--- src/rtl/bcd_frame_ctrl.sv ---
// Button-gated wrapping counter with sequential shift-add-3 BCD conversion; digits commit only on a VSYNC assert edge.
// Optional button debounce is built when CTRL_DEBOUNCE_EN is defined.
module bcd_frame_ctrl #(
  parameter int unsigned MAX_COUNT = 32'd999,
  parameter int unsigned CNT_W     = 32'd10,
  parameter logic        VSYNC_POL = 1'b0
`ifdef CTRL_DEBOUNCE_EN
  ,
  parameter int unsigned DEB_CYCLES = 32'd500_000
`endif
) (
  input  logic       CLK,
  input  logic       RST,
  input  logic       TICK,
  input  logic       PBTON,
  input  logic       VSYNC,
  output logic [3:0] units,
  output logic [3:0] tens,
  output logic [3:0] hundreds,
  output logic       busy,
  output logic       upd_pulse
);

  localparam logic [1:0] S_IDLE    = 2'd0;
  localparam logic [1:0] S_CONVERT = 2'd1;
  localparam logic [1:0] S_WAIT    = 2'd2;
  localparam logic [1:0] S_COMMIT  = 2'd3;

  localparam int unsigned      STEP_W    = $clog2(CNT_W + 32'd1);
  localparam logic [STEP_W-1:0] LAST_STEP = STEP_W'(CNT_W - 32'd1);
  localparam logic [CNT_W-1:0]  MAX_C     = CNT_W'(MAX_COUNT);

  function automatic logic [3:0] add3(input logic [3:0] n);
    return (n >= 4'd5) ? (n + 4'd3) : n;
  endfunction

  // One double-dabble step: correct nibbles, then shift in the next binary bit.
  function automatic logic [11:0] dd_step(input logic [11:0] b, input logic in_bit);
    logic [11:0] adj;
    adj = {add3(b[11:8]), add3(b[7:4]), add3(b[3:0])};
    return (adj << 1) | {11'd0, in_bit};
  endfunction

  logic [1:0]        sync_q;
  logic              btn_s;
  logic [CNT_W-1:0]  count_q, count_d;
  logic [CNT_W-1:0]  snap_q, snap_d;
  logic              dirty_q, dirty_d;
  logic [1:0]        state_q, state_d;
  logic [11:0]       bcd_q, bcd_d;
  logic [STEP_W-1:0] step_q, step_d;
  logic              vsync_q;
  logic              frame_edge_s;
  logic [3:0]        units_q, units_d, tens_q, tens_d, hund_q, hund_d;
  logic              upd_q, upd_d;
  logic              busy_q;

  // Two-flop synchronizer for the asynchronous push button.
  always_ff @(posedge CLK or posedge RST) begin
    if (RST) begin
      sync_q <= 2'b00;
    end else begin
      sync_q <= {sync_q[0], PBTON};
    end
  end

`ifdef CTRL_DEBOUNCE_EN
  localparam int unsigned      DEB_W    = $clog2(DEB_CYCLES + 32'd1);
  localparam logic [DEB_W-1:0] DEB_LAST = DEB_W'(DEB_CYCLES - 32'd1);

  logic [DEB_W-1:0] deb_q;
  logic             btn_q;

  // Debounce: accept a new level only after it has been stable for DEB_CYCLES cycles.
  always_ff @(posedge CLK or posedge RST) begin
    if (RST) begin
      deb_q <= {DEB_W{1'b0}};
      btn_q <= 1'b0;
    end else if (sync_q[1] == btn_q) begin
      deb_q <= {DEB_W{1'b0}};
    end else if (deb_q == DEB_LAST) begin
      deb_q <= {DEB_W{1'b0}};
      btn_q <= sync_q[1];
    end else begin
      deb_q <= deb_q + DEB_W'(1'b1);
    end
  end

  assign btn_s = btn_q;
`else
  assign btn_s = sync_q[1];
`endif

  assign frame_edge_s = (VSYNC == VSYNC_POL) && (vsync_q != VSYNC_POL);

  // Next-state logic for the counter and the convert/commit scheduler.
  always_comb begin
    count_d = count_q;
    snap_d  = snap_q;
    dirty_d = dirty_q;
    state_d = state_q;
    bcd_d   = bcd_q;
    step_d  = step_q;
    units_d = units_q;
    tens_d  = tens_q;
    hund_d  = hund_q;
    upd_d   = 1'b0;
    case (state_q)
      S_IDLE: begin
        if (dirty_q) begin
          state_d = S_CONVERT;
          snap_d  = count_q;
          dirty_d = 1'b0;
          bcd_d   = 12'd0;
          step_d  = {STEP_W{1'b0}};
        end else begin
          state_d = S_IDLE;
        end
      end
      S_CONVERT: begin
        bcd_d  = dd_step(bcd_q, snap_q[CNT_W-1]);
        snap_d = {snap_q[CNT_W-2:0], 1'b0};
        if (step_q == LAST_STEP) begin
          state_d = S_WAIT;
          step_d  = {STEP_W{1'b0}};
        end else begin
          step_d  = step_q + STEP_W'(1'b1);
        end
      end
      S_WAIT: begin
        if (frame_edge_s) begin
          state_d = S_COMMIT;
        end else begin
          state_d = S_WAIT;
        end
      end
      S_COMMIT: begin
        hund_d  = bcd_q[11:8];
        tens_d  = bcd_q[7:4];
        units_d = bcd_q[3:0];
        upd_d   = 1'b1;
        state_d = S_IDLE;
      end
      default: begin
        state_d = S_IDLE;
      end
    endcase
    // A tick in the IDLE->CONVERT cycle must leave dirty set, so it is applied last.
    if (TICK && btn_s) begin
      count_d = (count_q == MAX_C) ? {CNT_W{1'b0}} : (count_q + CNT_W'(1'b1));
      dirty_d = 1'b1;
    end else begin
      count_d = count_q;
    end
  end

  // State, datapath and output registers.
  always_ff @(posedge CLK or posedge RST) begin
    if (RST) begin
      count_q <= {CNT_W{1'b0}};
      snap_q  <= {CNT_W{1'b0}};
      dirty_q <= 1'b0;
      state_q <= S_IDLE;
      bcd_q   <= 12'd0;
      step_q  <= {STEP_W{1'b0}};
      vsync_q <= 1'b0;
      units_q <= 4'd0;
      tens_q  <= 4'd0;
      hund_q  <= 4'd0;
      upd_q   <= 1'b0;
      busy_q  <= 1'b0;
    end else begin
      count_q <= count_d;
      snap_q  <= snap_d;
      dirty_q <= dirty_d;
      state_q <= state_d;
      bcd_q   <= bcd_d;
      step_q  <= step_d;
      vsync_q <= VSYNC;
      units_q <= units_d;
      tens_q  <= tens_d;
      hund_q  <= hund_d;
      upd_q   <= upd_d;
      busy_q  <= (state_d != S_IDLE);
    end
  end

  assign units     = units_q;
  assign tens      = tens_q;
  assign hundreds  = hund_q;
  assign upd_pulse = upd_q;
  assign busy      = busy_q;

endmodule

--- config.mk ---
export PLATFORM = asap7
export DESIGN_NAME = bcd_frame_ctrl
export DESIGN_NICKNAME = d
export VERILOG_FILES = /design/src/rtl/bcd_frame_ctrl.sv
export SDC_FILE = /design/constraint.sdc
export NUM_CORES = 1
export LEC_CHECK = 0
export BUFFER_PORTS_ARGS = -buffer_cell BUFx4_ASAP7_75t_R
export CORE_MARGIN = 2
export CORE_UTILIZATION = 40
export CORNER = TC
export CTS_CLUSTER_DIAMETER = 20
export DETAILED_ROUTE_END_ITERATION = 10
export PLACE_DENSITY = 0.66
export SETUP_SLACK_MARGIN = 5.0
export SYNTH_ARGS = -nofsm -noshare
export SYNTH_HDL_FRONTEND = slang
export SYNTH_SLANG_ARGS = --single-unit
--- constraint.sdc ---
# times in ps, capacitances in fF
create_clock -name CLK -period 304 [get_ports CLK]
set_input_delay 60.8 -clock CLK [delete_from_list [all_inputs] [get_ports CLK]]
set_output_delay 60.8 -clock CLK [all_outputs]
set_load 5 [all_outputs]
==> metrics, run 1 <==
vias in the first global route about 2.3k; Yosys warnings 1; WP data required around 350 ps; dominant synthesized flop cell DFFASRHQNx1; PnR worst setup slack approximately 48 ps; period utilisation layout between 80 and 90%; switching part of the total roughly 40%; Setup crit end kind flip-flop; Total Wirelength 629 µm; clk slew on worst S/H paths roughly 46 ps; top cell type's share of synthesized area a little over half; TritonCTS clock tree done; global-route wire length before repair ~1100 µm; startpoint types flip-flop; port buffer count 18; status finished, final reports clean; largest net degree at the start of global routing 32; M3 routed WL between 300 and 400 µm; Avg WL per Cell about 1.5 µm; initial drt markers a little under 80; switching pwr 379 µW; gr ovfl total 0; pwr/cell area about 20000 nW/µm²; Yosys top cell by area DFFASRHQNx1; setup_tns 0 ps; Area Growth Syn to Fin 15.6%; r2r worst-path depth 4; routed wl M4 about 44 µm; clock sink total 56; Comb power frac between 40% and 50%; post-synthesis sequential area ratio 52.3%; Post-Syn Instances between 200 and 300; worst r2r src state_q[0]; Hold Startpoint PBTON; Initial Util about two fifths; DRT Pass-1 Iters 4; register bit total from synthesis 56; Layout Nets 340; Synth cell types 29; root buf cell BUFx2; Tightest Pin Transition 115 ps; Worst Setup SP state_q[0]; top-count cell post-synth DFFASRHQNx1; Commonest cells post-synth DFFASRHQNx1, INVx1, NAND2x1; antenna viol nets, final 0; DRT M2 WL 267 µm; fin cells around 400; endpoints failing setup 0; io pins 19; Int Power between 500 and 600 µW; clock power share slightly above 9%; pre-CTS WS about 52 ps; static leakage 28.5 nW; Synth Cell Area 40.6 µm²; Antenna Cells 0; cell count of the worst hold path 2; core area about 97 µm²; hpwl dp 455 µm; share of layout cells above drive strength 1 about a quarter; sequential power share 42.8%; Die Height ~14 µm; fmax a little under 4 GHz; Final Slew Violations 0; Max-Cap Viols 0; Num CTS Buffers 5; Critical Path AT between 200 and 300 ps; H-tree depth 2; hold crit path type input port to flip-flop; CP Max Fanout 13; maximum vdd ir drop 5.52 mV; mean post-synth cell area roughly 0.15 µm²; Tmin final 256 ps; DR vias/cell about 6.1; All-Layer GR Usage between 4 and 5%; worst relative slew slack between 60% and 70%; final hold violations 0; via count between 2k and 2.5k; die area 198 µm²; gpl congestion 0.526; Inst Count DP roughly 400; worst skew pair latency roughly 59 ps; RSZ-0062 raised after global routing false; critical path class flip-flop to flip-flop; clk buf depth 2; ys async rst share 100%; final clock skew 6.47 ps; synth top area cells DFFASRHQNx1, NAND2x1, OAI22x1; row count 36; post-CTS setup buffers 0; # DRC 0; Die W between 10 and 15 µm
timing repair:
action | in CTS | in global routing
resized for setup | 0 | 0
hold endpoints to repair | 0 | 2
hold buffers | 0 | 2
sequential cells by signal, summed over array words and instances, names as in the netlist, 2 cells and up:
| name | cells |
|---|---|
| snap_q | 10 |
| sync_q | 2 |
| step_q | 4 |
| bcd_q | 12 |
| units | 4 |
| count_q | 10 |
| state_q | 2 |
| hundreds | 4 |
| tens | 4 |
per-stage QoR:
step / util (%) / power (mW) / hold WS, ps / instance area [µm²]
finish: 48.3 / 0.951 / 18.9 / 46.9
global route: 48.3 / 0.993 / 14.1 / 46.9
CTS: 48.1 / 0.958 / 1.10 / 46.7
detailed placement: 47.6 / 0.876 / 49.8 / 46.2
global placement: 47.6 / 0.872 / 47.3 / 46.2
floorplan: - / 0.804 / 46.6 / 43.0
cells by family after synthesis:
kind of cell	synth area share, %
other	0.108
XOR/XNOR	2.77
AO/OA/AOI/OAI	22.1
AND/OR/NAND/NOR	15.5
flip-flops	52.3
buffers and inverters	7.26
cells in the final DEF, fill, tap and decap left out, drive strengths merged:
cell type	netlist	layout
BUF	17	31
INV	38	40
DFFASRHQN	56	56
OA21	20	20
AO22	2	2
NOR2	6	6
XOR2	2	2
NOR3	1	1
NAND2	25	25
AND2	7	7
AO32	5	5
AO221	1	1
OA211	3	3
OR4	2	2
AND3	10	10
OR5	2	2
TIEHI	1	56
OR3	7	7
AOI21	3	3
AND5	1	1
OA22	7	7
OR2	3	3
AND4	3	3
OAI22	14	14
OAI21	5	5
AO21	18	18
XNOR2	5	5
path summary, 6_finish.rpt:
kind / slack (ps) / to
min: 19 / sync_q[0]
min in group asynchronous: 22 / units[2]
max reg2reg: 48 / step_q[3]
max: 48 / step_q[3]
max in group asynchronous: 192 / state_q[0]
min reg2reg: 47 / sync_q[1]
worst max-delay path, cell delays in order, from the launching register on:
cell         delay, ps
DFFASRHQNx1         69
INVx1               45
OA21x2              68
AO22x1              32
AO221x1             25
per-layer routing:
layer	share of wire, %	up-vias	global-route usage [%]
M6	0	0	0
M2	42	1421	9.43
M4	7.0	8	1.56
M7	0	-	0
M1	-	973	-
M5	1.4	0	0.779
M3	49	79	8.07
power groups by stage:
stage	combinational, mW	clock (mW)	sequential, mW
global placement	0.457	0	0.415
CTS	0.461	0.0887	0.408
detailed placement	0.460	0	0.416
floorplan	0.417	0	0.387
global route	0.483	0.0937	0.416
finish	0.458	0.0864	0.407
area by class of cell:
| cell class | count | area (µm²) |
|---|---|---|
| fillers | 504 | 50.2 |
| multi-input cells | 152 | 16.3 |
| tie cells | 56 | 2.45 |
| well taps | 72 | 2.10 |
| repair buffers | 26 | 2.57 |
| flip-flops and latches | 56 | 21.2 |
| clock buffers | 5 | 0.365 |
| inverters | 38 | 1.69 |
| clock inverters | 2 | 0.146 |
(Power assumes the default switching activity.)
==> inputs of run 2 (changes only) <==
Clock period 304 ps to 260 ps, I/O delays scaled along.
==> run 2 against run 1 <==
Design area grew 2.1%. Global-route usage grew 0.21 points. Critical endpoint is now count_q[5]. Hold slack lost 10 ps. First-iteration DRC count shrank 39%. Die area is the same. Non-clock buffer count grew 5. Core utilization grew 1.0 points. Maximum frequency grew 6.9%. Sequential share of layout area shrank 0.94 points. Largest cell class unchanged.
==> metrics, run 2 (same netlist as run 1, synthesis figures left out) <==
io pins 19; die area between 150 and 200 µm²; root buf cell BUFx2; Antenna Cells 0; Largest regs bcd_q x12, count_q x10, snap_q x10; maximum vdd ir drop roughly 6.4 mV; max reg flops 12; Die W roughly 14 µm; Critical Path AT around 300 ps; global-route wire length before repair ~1100 µm; vias in the first global route approximately 2.4k; Num CTS Buffers 5; final hold violations 0; hpwl dp about 460 µm; worst relative slew slack between 60 and 70%; Initial Util 41.8%; routed wl M4 56 µm; WP data required around 320 ps; pre-CTS WS roughly 20 ps; gr ovfl total 0; hold crit path type input port to flip-flop; gpl congestion approximately 0.5; PnR worst setup slack around 21 ps; Final Slew Violations 0; M3 routed WL a little over 300 µm; clock sink total 56; Area Growth Syn to Fin 18.0%; setup_tns 0 ps; share of layout cells above drive strength 1 between 20% and 30%; Biggest register bcd_q; period utilisation layout approximately 92%; DRT Pass-1 Iters 2; fmax ~4.2 GHz; endpoints failing setup 0; core area between 90 and 100 µm²; CP Max Fanout 6; pwr/cell area ~24000 nW/µm²; Die Height approximately 14 µm; post-CTS setup buffers 0; Tightest Pin Transition about 120 ps; port buffer count 18; worst skew pair latency about 60 ps; most frequent cells in the layout DFFASRHQNx1, TIEHIx1, INVx1, NAND2x1, OA21x2; initial drt markers 48; clk buf depth 2; startpoint types flip-flop; Filler Cell Count just over 500; Total Wirelength between 600 and 700 µm; antenna viol nets, final 0; Layout Nets 345; final non-filler cell area between 40 and 50 µm²; Avg WL per Cell ~1.6 µm; DRT M2 WL approximately 270 µm; DR vias/cell slightly above 6; # DRC 0; static leakage 30.2 nW; Max-Cap Viols 0; clk slew on worst S/H paths roughly 47 ps; critical path class flip-flop to flip-flop; Setup crit end kind flip-flop; final clock skew 7.78 ps; Tmin final between 200 and 250 ps; RSZ-0062 raised after global routing false; All-Layer GR Usage under 10%; H-tree depth 2; TritonCTS clock tree done; Cell Area, Placed approximately 47 µm²; row count 36; via count 2568; largest net degree at the start of global routing 57; status finished, final reports clean
run 2: cell types whose count changed in the layout (fill, tap and decap cells not counted), sizes merged:
cell  delta
BUF      +8
INV      -2
run 2: worst max-delay path, cell delays in order, from the launching register on:
cell and delay, ps:
DFFASRHQNx1 86, OR5x1 58, OR5x1 65, AND2x2 30
run 2: worst paths after layout:
path,from,end,slack (ps),cells after the start
min in group asynchronous,RST,units[0],14,3
min,PBTON,sync_q[0],9,2
max in group asynchronous,RST,snap_q[9],196,3
min reg2reg,sync_q[0],sync_q[1],47,1
max reg2reg,count_q[1],count_q[5],21,3
max,count_q[1],count_q[5],21,3
run 2: layer usage:
| metal | global-route usage (%) | vias to the layer above | share of wire (%) |
|---|---|---|---|
| M7 | 0 | - | 0 |
| M1 | - | 984 | - |
| M5 | 0.799 | 0 | 1.2 |
| M6 | 0 | 0 | 0 |
| M4 | 1.56 | 10 | 8.6 |
| M3 | 8.04 | 106 | 48 |
| M2 | 10.6 | 1468 | 42 |
run 2: power by group:
group	switching [mW]	leakage [nW]	internal (mW)	total, mW
combinational	0.272	19.6	0.286	0.558
sequential	0.0981	9.38	0.373	0.471
clock	0.0782	1.19	0.0648	0.143
total	0.448	30.2	0.724	1.17
run 2: cell type report:
class | count | area (µm²) | share of cell area, %
Clock buffer | 8 | 0.948 | 1.98
Inverter | 38 | 1.69 | 3.53
Multi-Input combinational cell | 152 | 16.3 | 34.1
Sequential cell | 56 | 21.2 | 44.3
Tap cell | 72 | 2.10 | 4.38
Tie cell | 56 | 2.45 | 5.12
Timing Repair Buffer | 31 | 3.12 | 6.52
run 2: per-stage QoR:
step,hold slack (ps),cells,power [mW],utilization [%]
global placement,47.9,403,1.03,48.2
CTS,7.99,413,1.18,49.3
floorplan,41.6,319,0.940,-
global route,4.11,413,1.22,49.3
detailed placement,49.6,403,1.04,48.2
finish,8.58,413,1.17,49.3
run 2: what timing repair did:
item                      CTS  global route
gates resized for setup     0             0
hold buffers                2             0
hold endpoints to repair    2             0
==> inputs of run 3 (changes only) <==
Settings changed: BUFFER_PORTS_ARGS -buffer_cell BUFx4_ASAP7_75t_R to not set, DONT_BUFFER_PORTS set to 1, PLACE_DENSITY 0.66 to 0.64, SETUP_SLACK_MARGIN 5.0 to not set.
Clock period 260 ps to 280 ps, I/O delays scaled along.
==> run 3 against run 2 <==
Sequential share of layout area increased by 2.1 points. Setup slack better by 5.5 ps. Total power shrank 15%. Design area down 4.6%. Largest cell class unchanged. Largest power group unchanged. Highest routed layer unchanged.
==> metrics, run 3 (same netlist as run 1, synthesis figures left out) <==
worst-path cell chain INVx1, NAND2x1, OR3x1, OAI21x1; setup slack, reg-to-reg roughly 26 ps; Total Wirelength around 630 µm; cell count of the worst hold path 2; Largest regs bcd_q x12, count_q x10, snap_q x10; initial drt markers between 60 and 70; row count 36; Final Slew Violations 0; hpwl dp approximately 450 µm; Final Power roughly 1.0 mW; fmax 3.94 GHz; antenna viol nets, final 0; RR Endpoint bcd_q[3]; static leakage 26.9 nW; PnR worst setup slack 26.4 ps; final clock skew between 7 and 8 ps; worst skew pair latency approximately 61 ps; Hold Startpoint TICK; Cell Area, Placed about 45 µm²; status finished, final reports clean; Area Growth Syn to Fin 12.7%; Setup crit end kind flip-flop; via count roughly 2.5k; multi-input logic area ~16 µm²; root buf cell BUFx2; Filler Cell Count slightly below 500; Die Height around 14 µm; All-Layer GR Usage roughly 4%; Die W 14.1 µm; endpoints failing setup 0; r2r worst-path depth 4; setup_tns 0 ps; clk buf depth 2; gr ovfl total 0; Num CTS Buffers 5; hold crit path type input port to flip-flop; Layout Nets 328; largest net degree at the start of global routing 31; Inst Count DP roughly 380; critical path class flip-flop to flip-flop; pwr/cell area around 22000 nW/µm²; Max-Cap Viols 0; share of layout cells above drive strength 1 22.2%; Critical Path AT around 300 ps; Antenna Cells 0; Tightest Pin Transition around 120 ps; pre-CTS WS approximately 33 ps; worst hold endpoint dirty_q; Seq. cell area roughly 21 µm²; maximum vdd ir drop approximately 5.9 mV; Biggest register bcd_q; CP max stage cell DFFASRHQNx1; CTS-repair resized insts 0; port buffer count 0; slowest cell delay on critical path about 70 ps; # DRC 0; clk slew on worst S/H paths 52 ps; die area slightly below 200 µm²; CP Max Fanout 12; WP data required 322 ps; Initial Util a little over two fifths; Avg WL per Cell roughly 1.6 µm; core area between 90 and 100 µm²; period utilisation layout about nine tenths; clock sink total 56; final non-filler cell area about 46 µm²; DRT Pass-1 Iters 3; final hold violations 0; most frequent cells in the layout DFFASRHQNx1, TIEHIx1, INVx1, NAND2x1, OA21x2; vias in the first global route 2209; RSZ-0062 raised after global routing false; TritonCTS clock tree done; DR vias/cell ~6.2; fin cells approximately 400; gpl congestion 0.518; worst relative slew slack roughly 64%; Tmin final 254 ps; startpoint types flip-flop; io pins 19; H-tree depth 2; global-route wire length before repair around 1100 µm; worst r2r src state_q[0]; max reg flops 12
-- run 3: report_power, final --
part / internal [mW] / total [mW] / switching, mW
combinational: 0.217 / 0.456 / 0.239
clock: 0.0246 / 0.104 / 0.0796
sequential: 0.347 / 0.440 / 0.0939
total: 0.588 / 1.00 / 0.412
-- run 3: worst max-delay path by stage --
| stage | startpoint | endpoint | slack [ps] |
|---|---|---|---|
| CTS | state_q[0] | bcd_q[3] | 27 |
| global route | state_q[0] | bcd_q[3] | 15 |
| finish | state_q[0] | bcd_q[3] | 26 |
| detailed placement | state_q[0] | bcd_q[3] | 33 |
| floorplan | state_q[0] | bcd_q[11] | 37 |
| global placement | state_q[0] | bcd_q[11] | 34 |
-- run 3: critical path: cells and delay by family (launching register included) --
kind | cells | cell delay (ps)
simple gates | 2 | 110
flops | 1 | 70
buf+inv | 1 | 44
compound gates | 1 | 9
-- run 3: layer usage --
layer | share of wire, % | up-vias | track usage (%) | wire length [µm]
M6 | 0 | 0 | 0 | 0
M7 | 0 | - | 0 | 0
M2 | 43 | 1409 | 9.71 | 272
M5 | 1.4 | 0 | 0.840 | 9
M1 | - | 950 | - | -
M3 | 48 | 94 | 7.67 | 301
M4 | 7.6 | 8 | 1.42 | 48
-- run 3: per-stage QoR --
| step | utilization, % | hold slack [ps] |
|---|---|---|
| 2_1_floorplan | - | 45.6 |
| 3_3_place_gp | 45.9 | 45.7 |
| 3_5_place_dp | 45.9 | 45.7 |
| 4_1_cts | 46.9 | 0.409 |
| 5_1_grt | 47.1 | 4.01 |
| 6_report | 47.1 | 8.06 |
-- run 3: final cells by class --
type / instances / share of cell area (%)
clock buffer: 5 / 0.798
timing repair buffer: 14 / 2.71
multi-input combinational: 152 / 35.8
inverter: 38 / 3.70
tap: 72 / 4.59
clock inverter: 3 / 0.606
sequential: 56 / 46.5
tie: 56 / 5.36
-- run 3: what timing repair did --
| action | in CTS | in global routing |
|---|---|---|
| setup buffers | 0 | 0 |
| endpoints found under the hold margin | 28 | 2 |
| hold buffers | 5 | 2 |
| setup endpoints to repair | 0 | 0 |
